`config.mk`:
```
export PLATFORM = ihp-sg13g2
export DESIGN_NAME = bit_stream_gen
export DESIGN_NICKNAME = d
export VERILOG_FILES = /design/src/rtl/bit_stream_gen.sv
export SDC_FILE = /design/constraint.sdc
export NUM_CORES = 1
export LEC_CHECK = 0
export BUFFER_PORTS_ARGS = -buffer_cell sg13g2_buf_2
export CAP_MARGIN = 10
export CORE_MARGIN = 18
export CORE_UTILIZATION = 34
export CTS_BUF_LIST = sg13g2_buf_4 sg13g2_buf_8 sg13g2_buf_16
export DETAILED_ROUTE_END_ITERATION = 7
export GPL_TIMING_DRIVEN = 0
export SYNTH_ARGS = -nofsm -noshare
export SYNTH_HDL_FRONTEND = slang
export SYNTH_SLANG_ARGS = --single-unit
```
`constraint.sdc`:
```
create_clock -name clk -period 1.9 [get_ports clk]
set_input_delay 0.285 -clock clk [delete_from_list [all_inputs] [get_ports clk]]
set_output_delay 0.285 -clock clk [all_outputs]
set_load 0.01 [all_outputs]
```
`src/rtl/bit_stream_gen.sv`:
```
// Serial bit-stream generator: shifts a captured 16-bit pattern out LSB first,
// one bit every TICK_DIV clocks, with debounced load and pause/resume buttons.
module bit_stream_gen #(
  parameter int unsigned TICK_DIV   = 25000000,
  parameter int unsigned DEB_CYCLES = 250000
) (
  input  logic        clk,
  input  logic        reset,
  input  logic [15:0] pattern_in,
  input  logic        load_btn,
  input  logic        pause_btn,
  output logic        bit_out,
  output logic        bit_valid,
  output logic        paused,
  output logic [3:0]  pos
);

  localparam logic [31:0] TickLast = 32'(TICK_DIV - 1);
  localparam logic [23:0] DebLast  = 24'(DEB_CYCLES - 1);

  typedef enum logic [1:0] {
    StIdle   = 2'd0,
    StRun    = 2'd1,
    StPaused = 2'd2
  } state_e;

  // Button path, index 0 = load, index 1 = pause.
  logic [1:0]  sync1_q, sync2_q;
  logic [1:0]  deb_q, deb_prev_q;
  logic [23:0] deb_cnt_q [2];
  logic        load_evt, pause_evt;

  state_e      state_q, state_d;
  logic [31:0] tick_q, tick_d;
  logic [3:0]  pos_q, pos_d, pos_inc;
  logic [15:0] shadow_q, shadow_d;
  logic        bit_q, bit_d;
  logic        valid_q, valid_d;
  logic        paused_q, paused_d;

  // Synchronize raw buttons, then debounce: the accepted level flips only after
  // DEB_CYCLES consecutive samples disagree with it; any agreeing sample restarts.
  always_ff @(posedge clk) begin
    if (reset) begin
      sync1_q    <= '0;
      sync2_q    <= '0;
      deb_q      <= '0;
      deb_prev_q <= '0;
      for (int i = 0; i < 2; i++) begin
        deb_cnt_q[i] <= '0;
      end
    end else begin
      sync1_q    <= {pause_btn, load_btn};
      sync2_q    <= sync1_q;
      deb_prev_q <= deb_q;
      for (int i = 0; i < 2; i++) begin
        if (sync2_q[i] != deb_q[i]) begin
          if (deb_cnt_q[i] == DebLast) begin
            deb_q[i]     <= sync2_q[i];
            deb_cnt_q[i] <= '0;
          end else begin
            deb_cnt_q[i] <= deb_cnt_q[i] + 24'd1;
          end
        end else begin
          deb_cnt_q[i] <= '0;
        end
      end
    end
  end

  // Press events on debounced rising edges only.
  assign load_evt  = deb_q[0] & ~deb_prev_q[0];
  assign pause_evt = deb_q[1] & ~deb_prev_q[1];

  assign pos_inc = pos_q + 4'd1;

  // Next-state and datapath updates; load overrides everything, including pause.
  always_comb begin
    state_d  = state_q;
    tick_d   = tick_q;
    pos_d    = pos_q;
    shadow_d = shadow_q;
    bit_d    = bit_q;
    valid_d  = 1'b0;
    if (load_evt) begin
      state_d  = StRun;
      shadow_d = pattern_in;
      pos_d    = 4'd0;
      tick_d   = '0;
      bit_d    = pattern_in[0];
      valid_d  = 1'b1;
    end else begin
      unique case (state_q)
        StIdle: begin
          tick_d = '0;
          bit_d  = 1'b0;
        end
        StRun: begin
          if (pause_evt) begin
            // Tick is left untouched so resume continues the partial period.
            state_d = StPaused;
          end else if (tick_q == TickLast) begin
            tick_d  = '0;
            pos_d   = pos_inc;
            bit_d   = shadow_q[pos_inc];
            valid_d = 1'b1;
          end else begin
            tick_d = tick_q + 32'd1;
          end
        end
        StPaused: begin
          if (pause_evt) begin
            state_d = StRun;
          end
        end
        default: state_d = StIdle;
      endcase
    end
    paused_d = (state_d == StPaused);
  end

  // State and output registers.
  always_ff @(posedge clk) begin
    if (reset) begin
      state_q  <= StIdle;
      tick_q   <= '0;
      pos_q    <= '0;
      shadow_q <= '0;
      bit_q    <= 1'b0;
      valid_q  <= 1'b0;
      paused_q <= 1'b0;
    end else begin
      state_q  <= state_d;
      tick_q   <= tick_d;
      pos_q    <= pos_d;
      shadow_q <= shadow_d;
      bit_q    <= bit_d;
      valid_q  <= valid_d;
      paused_q <= paused_d;
    end
  end

  assign bit_out   = bit_q;
  assign bit_valid = valid_q;
  assign paused    = paused_q;
  assign pos       = pos_q;

endmodule

```
`ihp-sg13g2_excerpts/config.mk`:
```
# Excerpt of ihp-sg13g2/config.mk
# A value set with ?= is a default, which the design's own settings replace.
export DONT_USE_CELLS += \
sg13g2_lgcp_1 \
sg13g2_sighold \
sg13g2_slgcp_1 \
sg13g2_dfrbp_2
export MIN_ROUTING_LAYER    ?= Metal2
export MAX_ROUTING_LAYER    ?= Metal5
```
`ihp-sg13g2_excerpts/tech.lef`:
```
# Excerpt of ihp-sg13g2/lef/sg13g2_tech.lef
LAYER Metal1
  TYPE ROUTING ;
  DIRECTION HORIZONTAL ;
  PITCH 0.42 ;
  WIDTH 0.16 ;
END Metal1
LAYER Metal2
  TYPE ROUTING ;
  DIRECTION VERTICAL ;
  PITCH 0.48 ;
  WIDTH 0.20 ;
END Metal2
LAYER Metal3
  TYPE ROUTING ;
  DIRECTION HORIZONTAL ;
  PITCH 0.42 ;
  WIDTH 0.20 ;
END Metal3
LAYER Metal4
  TYPE ROUTING ;
  DIRECTION VERTICAL ;
  PITCH 0.48 ;
  WIDTH 0.20 ;
END Metal4
LAYER Metal5
  TYPE ROUTING ;
  DIRECTION HORIZONTAL ;
  PITCH 0.42 ;
  WIDTH 0.20 ;
END Metal5
# Excerpt of ihp-sg13g2/lef/sg13g2_stdcell.lef
SITE CoreSite
  CLASS CORE ;
  SIZE 0.48 BY 3.78 ;
END CoreSite
```
`ihp-sg13g2_excerpts/setRC.tcl`:
```
# Excerpt of ihp-sg13g2/setRC.tcl
# Resistance in kohm and capacitance in pF, per um of wire. Final timing uses extracted values instead.
set_layer_rc -layer Metal2 -resistance 2.53519E-03 -capacitance 1.69121E-04
set_layer_rc -layer Metal3 -resistance 1.54329E-03 -capacitance 1.82832E-04
set_layer_rc -layer Metal4 -resistance 6.31424E-04 -capacitance 1.66454E-04
set_layer_rc -layer Metal5 -resistance 6.84051E-04 -capacitance 8.57431E-05
set_wire_rc -signal -resistance 2.07259E-03 -capacitance 1.73072E-04
set_wire_rc -clock -resistance 2.48603E-03 -capacitance 1.44812E-04
```
`ihp-sg13g2_excerpts/cells.lib`:
```
/* Excerpt of the cell library that the flow read, with its values unchanged. Cells: for some kinds
   of gate, the type with the most instances after synthesis (run 1). Some cells of the worst setup
   path after synthesis (run 1) are included. Some of that path's arcs have their delay table, in
   full. Other cells, attributes and tables are omitted. */
/* ihp-sg13g2/lib/sg13g2_stdcell_typ_1p20V_25C.lib */
library (sg13g2_stdcell_typ_1p20V_25C) {
  delay_model : table_lookup;
  capacitive_load_unit (1,pf);
  leakage_power_unit : "1pW";
  time_unit : "1ns";
  voltage_unit : "1V";
  input_threshold_pct_fall : 50;
  input_threshold_pct_rise : 50;
  nom_temperature : 25;
  nom_voltage : 1.2;
  output_threshold_pct_fall : 50;
  output_threshold_pct_rise : 50;
  slew_lower_threshold_pct_fall : 20;
  slew_lower_threshold_pct_rise : 20;
  slew_upper_threshold_pct_fall : 80;
  slew_upper_threshold_pct_rise : 80;
  operating_conditions (sg13g2_stdcell_typ_1p20V_25C) {
    process : 1;
    temperature : 25;
    voltage : 1.2;
  }
  lu_table_template (TIMING_DELAY_7x7ds1) {
    variable_1 : input_net_transition;
    variable_2 : total_output_net_capacitance;
  }
  cell (sg13g2_dfrbpq_1) {
    area : 48.9888;
    cell_leakage_power : 510.516;
    pin (Q) {
      direction : "output";
      function : "IQ";
    }
    pin (CLK) {
      direction : "input";
      capacitance : 0.00276968;
    }
    pin (D) {
      direction : "input";
      capacitance : 0.00141962;
    }
    pin (RESET_B) {
      direction : "input";
      capacitance : 0.00508666;
    }
    ff (IQ,IQN) {
      clear : "RESET_B'";
      clocked_on : "CLK";
      next_state : "D";
    }
  }
  cell (sg13g2_nand2_1) {
    area : 7.2576;
    cell_leakage_power : 81.2456;
    pin (Y) {
      direction : "output";
      function : "!(A*B)";
    }
    pin (A) {
      direction : "input";
      capacitance : 0.00288593;
    }
    pin (B) {
      direction : "input";
      capacitance : 0.00297812;
    }
  }
  cell (sg13g2_nand4_1) {
    area : 10.8864;
    pin (Y) {
      direction : "output";
      function : "!(A*B*C*D)";
      timing () {
        related_pin : "B";
        timing_sense : negative_unate;
        timing_type : combinational;
        cell_fall (TIMING_DELAY_7x7ds1) {
          index_1 ("0.0186, 0.0966, 0.174, 0.3294, 0.6408, 1.263, 2.5074");
          index_2 ("0.001, 0.0234, 0.039, 0.0648, 0.108, 0.18, 0.3");
          values ( \
            "0.0712232, 0.249198, 0.371532, 0.573904, 0.912287, 1.4768, 2.41725", \
            "0.0971045, 0.281225, 0.404159, 0.607289, 0.945852, 1.51009, 2.45048", \
            "0.115536, 0.311595, 0.435433, 0.638403, 0.97753, 1.54208, 2.48256", \
            "0.142168, 0.366828, 0.495835, 0.701153, 1.0408, 1.60588, 2.54714", \
            "0.179651, 0.458491, 0.602686, 0.821321, 1.16821, 1.73442, 2.67545", \
            "0.235331, 0.597597, 0.774187, 1.02576, 1.4034, 1.98936, 2.93715", \
            "0.322433, 0.80121, 1.02814, 1.34115, 1.78887, 2.44142, 3.4374" \
          );
        }
      }
    }
    pin (A) {
      direction : "input";
      capacitance : 0.00287103;
    }
    pin (B) {
      direction : "input";
      capacitance : 0.00301034;
    }
    pin (C) {
      direction : "input";
      capacitance : 0.00302907;
    }
    pin (D) {
      direction : "input";
      capacitance : 0.00299934;
    }
  }
  cell (sg13g2_nor2_1) {
    area : 7.2576;
    cell_leakage_power : 82.9235;
    pin (Y) {
      direction : "output";
      function : "!(A+B)";
    }
    pin (A) {
      direction : "input";
      capacitance : 0.00304068;
    }
    pin (B) {
      direction : "input";
      capacitance : 0.00291906;
    }
  }
  cell (sg13g2_nor2b_1) {
    area : 9.072;
    pin (Y) {
      direction : "output";
      function : "!(A+!B_N)";
      timing () {
        related_pin : "B_N";
        timing_sense : positive_unate;
        timing_type : combinational;
        cell_rise (TIMING_DELAY_7x7ds1) {
          index_1 ("0.0186, 0.0966, 0.174, 0.3294, 0.6408, 1.263, 2.5074");
          index_2 ("0.001, 0.0234, 0.039, 0.0648, 0.108, 0.18, 0.3");
          values ( \
            "0.0718906, 0.203199, 0.292994, 0.441362, 0.689935, 1.10338, 1.79305", \
            "0.105429, 0.236985, 0.327056, 0.475574, 0.724119, 1.13847, 1.82787", \
            "0.126989, 0.258726, 0.348764, 0.49739, 0.746092, 1.15988, 1.85035", \
            "0.15766, 0.290193, 0.380441, 0.529099, 0.777586, 1.19165, 1.88131", \
            "0.199678, 0.335331, 0.425212, 0.574097, 0.822785, 1.23694, 1.92687", \
            "0.257633, 0.399417, 0.489182, 0.638048, 0.887326, 1.3009, 1.99071", \
            "0.33249, 0.488753, 0.578974, 0.728364, 0.977157, 1.39116, 2.08124" \
          );
        }
      }
    }
    pin (A) {
      direction : "input";
      capacitance : 0.00292348;
    }
    pin (B_N) {
      direction : "input";
      capacitance : 0.00226593;
    }
  }
}
```
The excerpt's cells in the synthesized netlist (run 1).
Cells by type: dfrbpq_1 (number 112, area of all instances 5486.7 sq um); nor2_1 (number 85, area of all instances 616.9 sq um); nand2_1 (number 72, area of all instances 522.5 sq um); nand4_1 (number 30, area of all instances 326.6 sq um); nor2b_1 (number 14, area of all instances 127.0 sq um); types not in the excerpt (28) (number 284, area of all instances 3040.9 sq um); all cells (number 597, area of all instances 10120.7 sq um).

Cell delays on the worst setup path before layout (run 1). No wires, ideal clock.

Kind: register to register. Clock arrival at the launching flip-flop: 0.0000 ns.

Arcs: dfrbpq_1 (timing arc CLK->Q, edge in and out rise->rise, input transition 0.0000 ns, load capacitance 0.0146 pF, cell delay 0.1868 ns); and4_1 (timing arc B->X, edge in and out rise->rise, input transition 0.0692 ns, load capacitance 0.0027 pF, cell delay 0.1529 ns); buf_2 (timing arc A->X, edge in and out rise->rise, input transition 0.0381 ns, load capacitance 0.0152 pF, cell delay 0.0873 ns); nand4_1 (timing arc B->Y, edge in and out rise->fall, input transition 0.0432 ns, load capacitance 0.0026 pF, cell delay 0.0921 ns); buf_2 (timing arc A->X, edge in and out fall->fall, input transition 0.0760 ns, load capacitance 0.0291 pF, cell delay 0.1261 ns); nor4_2 (timing arc C->Y, edge in and out fall->rise, input transition 0.0575 ns, load capacitance 0.0249 pF, cell delay 0.2474 ns); nand4_1 (timing arc C->Y, edge in and out rise->fall, input transition 0.2812 ns, load capacitance 0.0051 pF, cell delay 0.1781 ns); xnor2_1 (timing arc B->Y, edge in and out fall->rise, input transition 0.1164 ns, load capacitance 0.0023 pF, cell delay 0.0884 ns); nor2b_1 (timing arc B_N->Y, edge in and out rise->rise, input transition 0.0658 ns, load capacitance 0.0014 pF, cell delay 0.0946 ns).

Data arrival time: 1.2536 ns. Required time: 1.7752 ns. Path slack: 0.5216 ns.

==> flow_summary.toml, run 1 <==
[finish]
fill_cells = 1789
fin_nets = 798
syn2layout_area_growth_pct = 19.6
design_area_um2 = 12100
drive_gt1_share_pct = 8.12
antennaDiodeCount = 0
final_cells = 776

[floorplanning]
initial_utilization_pct = 34.6
taps = 0
die_h_um = 209
core_um2 = 29200
die_w_um = 209
core.rowCount = 45
num_io_pins = 27
die-area_um2 = 43500

[placed_design]
dpl.hpwl_um = 11200
dpl.cell_count = 754
dpl_cell_area_um2 = 11300
gp_congestion = 0.440
io_buffers = 26

[pwr]
power_frac_seq_pct = 61.9
leakage_uw = 1.12
switching_power_uw = 690
p_int_uw = 4470
peakVddDrop_mv = 10.3
clock_power_share_pct = 36.9
totalPowerFinal_uw = 5160
swShare_pct = 13.4
pwr_density_cell_nw_per_um2 = 427
combPwrFrac_pct = 1.2

[sta]
setup_viol_count_final = 0
drv_fanout = 1
rsz0062_at_grt = "no"
fin_crit_ps = 1690
tightest_slew_ps = 366
finClkSkew_ps = 6.04
drv_slew = 0
setup_tns_ps = 0
slew_headroom_pct = 85.4
period_share_pct = 88.8
whs_ps = 135
hold_violations = 0
clock.fmax_ghz = 0.593

[drt]
dr.pass1.iters = 4
viasPerCell = 5.28
drt_first_iter_violations = 159
wirelength_um = 15000
ant_nets = 0
num_vias = 4101
wl_per_cell_um = 19.4
drc = 0

[critical_path]
critPathCaptureType = "flop"
worst-setup-path-type = "reg2reg"
crit_start = "tick_q[20]"
cp_max_fo = 8
crit_path_start_kind = "flop"
cp_common_cell = "buf_2"
max_stage_delay_ps = 220
crit_buf_inv = 6
critical-path-top-delay-family = "buffers and inverters"
regToRegStartpoint = "tick_q[20]"
path_cells = "and4_1, buf_2, nand4_1, nor4_2, buf_2, nor2_1, buf_4, buf_2, buf_4, buf_2, nand2_1, o21ai_1"
arrival_ps = 1860
required_ps = 2070
reg2reg_slack_ps = 210
critPathSlowestCell = "dfrbpq_1"

[grt]
overflow = 0
grtUsageTotal_pct = 4.92
grt_max_degree = 17
antenna_found_initial = 0
grt_pass1_vias = 4260
grt_pass1_wl_um = 25200

[synthesis]
synth.distinct_cells = 33
ys_ff_latch = 112
synth.avg_cell_area_um2 = 17.0
yosys_warnings = 1
syn_area_um2 = 10100
netlist_instances = 597
yosysSeqAreaShare_pct = 54.2

[hold_path]
hp-start = "load_btn"
hold_path.class = "in2reg"

[clock_tree]
hold_buffers = 0
cts_buffers = 17
cts_htree_levels = 4
clock_latency_ps = 300
cts_tree = "done"
cts.clk_slew.worst_paths_ps = 30
clkSinkCount = 112
cts_buffer_depth = 2
cts-root-buf = "buf_8"

[run]
maxCapViolCount = 0

[run_status]
failed_checks = "max-fanout violations"
run_status = "finished, violations left"
power groups by stage:
stage / Combinational, µW / Sequential [µW] / Clock, µW
2_1_floorplan: 35.9 / 3230 / 0
3_3_place_gp: 55.8 / 3230 / 0
6_report: 61.8 / 3200 / 1910
3_5_place_dp: 58.5 / 3230 / 0
4_1_cts: 58.8 / 3200 / 1950
5_1_grt: 72.2 / 3200 / 2040
kinds of logic (layout without fill, tap and decap cells):
| logic type | Yosys count | count (layout) | share of synthesized area [%] |
|---|---|---|---|
| buffers and inverters | 61 | 129 | 4.11 |
| AND/OR/NAND/NOR | 288 | 288 | 25.0 |
| other | 1 | 112 | 0.0717 |
| multiplexers | 3 | 3 | 0.932 |
| flip-flops | 112 | 112 | 54.2 |
| XOR/XNOR | 70 | 70 | 10.0 |
| AO/OA/AOI/OAI | 62 | 62 | 5.68 |
metal layers:
metal	global-route usage, %	routed length [µm]	vias to the layer above
Metal5	0	0	-
Metal3	7.93	6490	26
Metal4	0	79	0
Metal1	-	-	2335
Metal2	12.2	8470	1740
cell usage after synthesis (all sizes together):
master,count,area share [%]
nand2b,10,0.90
or3,2,0.25
inv,28,1.5
nor2,87,6.3
o21ai,26,2.3
mux2,1,0.18
a21oi,34,3.1
mux4,2,0.75
nand4,30,3.2
a22oi,1,0.11
nor4,17,2.2
nor2b,14,1.3
dfrbpq,112,54
a221oi,1,0.14
nand3b,2,0.25
xnor2,36,5.2
and3,4,0.50
xor2,34,4.9
buf,33,2.6
nor3,16,1.5
tiehi,1,0.072
nand3,22,2.0
nand2,72,5.2
and2,4,0.36
or2,1,0.090
and4,7,1.0
repair_timing:
item / in CTS / in global routing
endpoints found under the setup margin: 7 / 8
pin swaps: 0 / 1
gates resized for setup: 1 / 4
setup buffers: 0 / 5
metrics by stage:
| stage | utilization [%] | setup slack, ps |
|---|---|---|
| after floorplan | - | 522 |
| after global placement | 38.2 | 255 |
| after detailed placement | 38.7 | -73.3 |
| after CTS | 41.3 | 0.442 |
| after global routing | 41.4 | 45.7 |
| final | 41.4 | 213 |
worst reg2reg max path: stages (launching register included):
cell and delay [ps]:
dfrbpq_1 220, and4_1 180, buf_2 100, nand4_1 150, nor4_2 150, buf_2 180
nor2_1 70, buf_4 80, buf_2 110, buf_4 100, buf_2 110, nand2_1 60
o21ai_1 60
worst paths after layout:
kind | to | cells past startpoint
worst max-delay path | tick_q[24] | 12
worst max register to register | tick_q[24] | 12
worst min register to register | sync2_q[1] | 1
worst min-delay path | sync1_q[0] | 2
state kept, by name, indices dropped and copies added, names as in the netlist:
name	cells
deb_q	2
sync2_q	2
shadow_q	16
bit_out	1
bit_valid	1
deb_cnt_q	48
pos	4
sync1_q	2
state_q	2
deb_prev_q	2
tick_q	32
final cells by class:
class / count / area, µm² / area share, %
buffer: 33 / 263 / 2.17
sequential: 112 / 5490 / 45.3
inverter: 28 / 152 / 1.26
timing repair buffer: 51 / 423 / 3.49
tie: 112 / 813 / 6.71
multi-input combinational: 423 / 4220 / 34.8
clock buffer: 17 / 749 / 6.19
layout by cell type (no fill, tap or decap), drive strengths merged:
| cell type | netlist | layout |
|---|---|---|
| a221oi | 1 | 1 |
| a21oi | 34 | 34 |
| nand4 | 30 | 30 |
| mux2 | 1 | 1 |
| tiehi | 1 | 112 |
| nand2 | 72 | 72 |
| or3 | 2 | 2 |
| inv | 28 | 28 |
| nor2b | 14 | 14 |
| or2 | 1 | 1 |
| dfrbpq | 112 | 112 |
| nand2b | 10 | 10 |
| nand3 | 22 | 22 |
| nor3 | 16 | 16 |
| buf | 33 | 101 |
| nor2 | 87 | 87 |
| nand3b | 2 | 2 |
| xor2 | 34 | 34 |
| nor4 | 17 | 17 |
| xnor2 | 36 | 36 |
| o21ai | 26 | 26 |
| a22oi | 1 | 1 |
| and2 | 4 | 4 |
| and3 | 4 | 4 |
| mux4 | 2 | 2 |
| and4 | 7 | 7 |
Note: power is estimated with default switching activity, not from simulation.
==> run 2: changes to the inputs <==
--- a/config.mk
+++ b/config.mk
@@ -12,6 +12,7 @@
 export CTS_BUF_LIST = sg13g2_buf_4 sg13g2_buf_8 sg13g2_buf_16
 export DETAILED_ROUTE_END_ITERATION = 7
 export GPL_TIMING_DRIVEN = 0
+export SETUP_SLACK_MARGIN = 0.4
 export SYNTH_ARGS = -nofsm -noshare
 export SYNTH_HDL_FRONTEND = slang
 export SYNTH_SLANG_ARGS = --single-unit
==> constraint.sdc (replaced) <==
create_clock -name clk -period 1.88 [get_ports clk]
set_input_delay 0.282 -clock clk [delete_from_list [all_inputs] [get_ports clk]]
set_output_delay 0.282 -clock clk [all_outputs]
set_load 0.01 [all_outputs]
==> run 2 against run 1 <==
- the run still ends with max-fanout violations unresolved
- final cell count up 4.5%
- sequential cell count is the same
- worst setup slack better by 92 ps
- first-iteration DRC count grew 51%
- clock power hardly changed
- final area rose by 5.4%
==> flow_summary.toml, run 2 (synthesized netlist as in run 1, its figures left out) <==
[run_status]
run_status = "finished, violations left"
failed_checks = "max-fanout violations"

[clock_tree]
clkSinkCount = 112
hold_buffers = 0
cts_tree = "done"
cts_htree_levels = 4
cts_buffers = 17
cts-root-buf = "buf_8"
clock_latency_ps = 300
cts_buffer_depth = 2
cts.clk_slew.worst_paths_ps = 30

[finish]
antennaDiodeCount = 0
syn2layout_area_growth_pct = 26.1
regArea_um2 = 5510
fin_nets = 833
multiInputGateArea_um2 = 4330
fill_cells = 1743
regMostFlops = "deb_cnt_q"
largest_register_ffs = 48
layout_commonest_cell = "tiehi"
top_regs = "deb_cnt_q x48, tick_q x32, shadow_q x16"
final_cell_mix = "tiehi (112), dfrbpq_1 (98), nor2_1 (82)"
drive_gt1_share_pct = 14.8

[drt]
viasPerCell = 5.37
drc = 0
drt_first_iter_violations = 240
num_vias = 4356
dr.pass1.iters = 4
ant_nets = 0
wl_per_cell_um = 19.8
wirelength_um = 16100

[sta]
slew_headroom_pct = 87.1
drv_fanout = 1
finClkSkew_ps = 6.23
fin_crit_ps = 1570
whs_ps = 131
tightest_slew_ps = 323
clock.fmax_ghz = 0.635
fin_ws_ps = 305
drv_slew = 0
period_share_pct = 83.8
setup_viol_count_final = 0
rsz0062_at_grt = "yes"
hold_violations = 0
setup_tns_ps = 0

[pwr]
peakVddDrop_mv = 10.4
leakage_uw = 1.09
pwr_density_cell_nw_per_um2 = 410

[critical_path]
cp_max_fo = 2
crit_path_start_kind = "flop"
crit_start = "tick_q[20]"
critPathCaptureType = "flop"
arrival_ps = 1750
required_ps = 2060
r2r-end = "tick_q[13]"
reg2reg_slack_ps = 310
worst-setup-path-type = "reg2reg"
rr_worst_depth = 14
regToRegStartpoint = "tick_q[20]"
critical_path.endpoint = "tick_q[13]"

[floorplanning]
die_h_um = 209
initial_utilization_pct = 34.6
core.rowCount = 45
taps = 0
num_io_pins = 27
core_um2 = 29200
die_w_um = 209
die-area_um2 = 43500

[grt]
grt_pass1_wl_um = 25900
grtUsageTotal_pct = 5.06
grt_max_degree = 17
grt_pass1_vias = 4391
antenna_found_initial = 0
overflow = 0

[placed_design]
gp_congestion = 0.440
place_ws_ps = -93.3
io_buffers = 26
dpl.hpwl_um = 11200

[run]
maxCapViolCount = 0

[hold_path]
hold_path.class = "in2reg"
holdPathStages = 2
run 2: cell count changes in the layout (fill, tap and decap cells not counted), sizes merged:
cell	change
buf	+35
run 2: metrics by stage:
step / power, µW / utilization, % / cells / cell area [µm²]
after floorplan: 3300 / - / 708 / 10900
final: 5230 / 43.6 / 811 / 12800
after detailed placement: 3320 / 38.7 / 754 / 11300
after CTS: 5270 / 42.3 / 799 / 12400
after global placement: 3320 / 38.2 / 734 / 11200
after global routing: 5360 / 43.6 / 811 / 12800
run 2: how the worst min path moves through the flow:
| stage | start | endpoint | slack, ps |
|---|---|---|---|
| 2_1_floorplan | sync1_q[0] | sync2_q[0] | 250 |
| 3_3_place_gp | sync1_q[1] | sync2_q[1] | 250 |
| 3_5_place_dp | sync1_q[1] | sync2_q[1] | 250 |
| 4_1_cts | load_btn | sync1_q[0] | 120 |
| 5_1_grt | load_btn | sync1_q[0] | 100 |
| 6_report | load_btn | sync1_q[0] | 130 |
run 2: worst max-delay path, stage by stage, from the launching register on:
cell and delay [ps]:
dfrbpq_2 180, and4_1 170, buf_2 90, nand4_1 130, nor4_2 170, buf_1 110
buf_1 60, buf_1 80, buf_1 70, buf_1 70, buf_1 70, buf_2 80
nor3_2 40, o21ai_1 90, o21ai_1 50
run 2: cell type report:
type,instances,share of cell area (%)
tie,112,6.37
buffer,33,2.55
clock buffer,17,5.87
inverter,28,1.19
multi-input combinational,423,34.0
sequential,112,43.2
timing repair buffer,86,6.84
run 2: metal layers:
layer / wire (µm) / vias up / track usage (%)
Metal1: - / 2411 / -
Metal3: 6700 / 53 / 8.02
Metal5: 0 / - / 0
Metal2: 9140 / 1892 / 12.7
Metal4: 240 / 0 / 0
run 2: power by group:
group          internal, µW  switching [µW]  total [µW]
sequential             3230            1.86        3230
combinational          18.5            45.7        64.3
clock                  1270             659        1930
run 2: what timing repair did:
action / in CTS / in global routing
pin swaps: 11 / 16
setup buffers: 28 / 12
resized for setup: 31 / 46
endpoints found under the setup margin: 60 / 58
==> run 3: changes to the inputs <==
==> constraint.sdc (replaced) <==
create_clock -name clk -period 1.37 [get_ports clk]
set_input_delay 0.2055 -clock clk [delete_from_list [all_inputs] [get_ports clk]]
set_output_delay 0.2055 -clock clk [all_outputs]
set_load 0.01 [all_outputs]
==> run 3 against run 2 <==
- fmax rose by 7.8%
- critical path type unchanged
- sequential power rose by 37%
- the flow finishes with violations (max-fanout violations, negative setup slack)
- wire length rose by 22%
- final area rose by 17%
- via count rose by 8.7%
- total power rose by 40%
- first-iteration DRC count fell by 28%
- global-route usage rose by 1.0 points
- sequential share of layout area fell by 6.2 points
- sequential cell count did not move
- clock power rose by 43%
- clock-buffer cell count did not move
==> flow_summary.toml, run 3 (synthesized netlist as in run 1, its figures left out) <==
[floorplanning]
core.rowCount = 45
taps = 0
num_io_pins = 27
core_um2 = 29200
die_h_um = 209
die-area_um2 = 43500
die_w_um = 209
initial_utilization_pct = 34.6

[grt]
grt_pass1_wl_um = 30400
antenna_found_initial = 0
grtUsageTotal_pct = 6.05
overflow = 0
grt_pass1_vias = 4817
grt_max_degree = 17

[clock_tree]
cts_tree = "done"
hold_buffers = 0
cts_buffers = 17
cts.clk_slew.worst_paths_ps = 30
cts_htree_levels = 4
clkSinkCount = 112
cts_buffer_depth = 2
cts-root-buf = "buf_8"
clock_latency_ps = 300

[finish]
fin_nets = 922
multiInputGateArea_um2 = 4820
antennaDiodeCount = 0
top_regs = "deb_cnt_q x48, tick_q x32, shadow_q x16"
drive_gt1_share_pct = 33.2
design_area_um2 = 15000
fill_cells = 1629
regArea_um2 = 5540
syn2layout_area_growth_pct = 48.0
layout_commonest_cell = "tiehi"
final_cell_mix = "tiehi (112), buf_1 (90), dfrbpq_1 (80)"
largest_register_ffs = 48
regMostFlops = "deb_cnt_q"

[placed_design]
dpl_cell_area_um2 = 11800
gp_congestion = 0.467
io_buffers = 26
place_ws_ps = -769
dpl.hpwl_um = 12200

[drt]
dr.pass1.iters = 4
viasPerCell = 5.18
drt_first_iter_violations = 172
routed-wl-metal3_um = 7810
wirelength_um = 19600
drc = 0
ant_nets = 0
wl_metal2_um = 11500
num_vias = 4737
routed.top_layer = "Metal4"
wl_metal4_um = 344
wl_per_cell_um = 21.4

[run]
maxCapViolCount = 0

[critical_path]
crit_path_start_kind = "flop"
worst-setup-path-type = "reg2reg"
required_ps = 1540
cp_max_fo = 4
critPathCaptureType = "flop"
rr_worst_depth = 11
arrival_ps = 1630

[hold_path]
hold_path.class = "in2reg"
holdPathStages = 2

[sta]
slew_headroom_pct = 90.0
rsz0062_at_grt = "yes"
fin_crit_ps = 1460
drv_fanout = 1
tightest_slew_ps = 252
setup_tns_ps = -683
setup_viol_count_final = 19
hold_violations = 0
drv_slew = 0
whs_ps = 53.7
finClkSkew_ps = 3.98
clock.fmax_ghz = 0.685
period_share_pct = 107
fin_ws_ps = -90.4

[run_status]
failed_checks = "max-fanout violations, negative setup slack"
run_status = "finished, violations left"

[pwr]
pwr_density_cell_nw_per_um2 = 490
totalPowerFinal_uw = 7340
peakVddDrop_mv = 15.3
leakage_uw = 0.994
==> run 3: cell types whose count changed in the layout (fill, tap and decap cells not counted), moves of 21 or more <==
cell	previous run	this run
nor2_1	82	30
nor2_2	5	57
buf_8	3	36
buf_1	58	90
nand2_1	66	45
nand2_2	6	27
==> run 3: area by class of cell <==
type | instances | share of cell area [%]
plain buffers | 33 | 3.86
clock buffers | 17 | 5.00
clock inverters | 15 | 0.545
inverters | 28 | 1.04
multi-input cells | 423 | 32.2
flip-flops and latches | 112 | 37.0
tie cells | 112 | 5.43
repair buffers | 175 | 14.9
==> run 3: power breakdown <==
part | internal [µW] | switching [µW] | total [µW]
clock network | 1780 | 981 | 2760
registers | 4440 | 1.84 | 4440
logic | 58.4 | 80.1 | 139
==> run 3: critical path, stage by stage, from the launching register on <==
cell and delay (ps):
dfrbpq_2 180, and4_1 170, buf_8 80, nand4_1 110, buf_4 120, buf_1 80
buf_8 80, buf_8 70, nor3_2 180, buf_1 130, nand2_2 50, o21ai_1 80
==> run 3: final timing paths <==
path | endpoint | start | slack (ps)
setup / recovery | tick_q[20] | tick_q[2] | -90
hold / removal | sync1_q[0] | load_btn | 50
hold reg to reg | sync2_q[0] | sync1_q[0] | 260
setup reg to reg | tick_q[20] | tick_q[2] | -90
==> run 3: repair_timing <==
| action | 4_1_cts | 5_1_grt |
|---|---|---|
| pin swaps | 86 | 54 |
| gates resized for setup | 166 | 68 |
| setup endpoints to repair | 102 | 100 |
| setup buffers | 98 | 31 |
==> run 3: layer usage <==
layer / global-route usage [%] / vias to the layer above
Metal1: - / 2607
Metal2: 15.5 / 2051
Metal3: 9.35 / 79
Metal4: 0.0613 / 0
Metal5: 0 / -
==> run 3: stage by stage <==
stage | utilization [%] | cells
2_1_floorplan | - | 708
3_3_place_gp | 39.8 | 734
3_5_place_dp | 40.3 | 754
4_1_cts | 49.2 | 884
5_1_grt | 51.2 | 915
6_report | 51.2 | 915
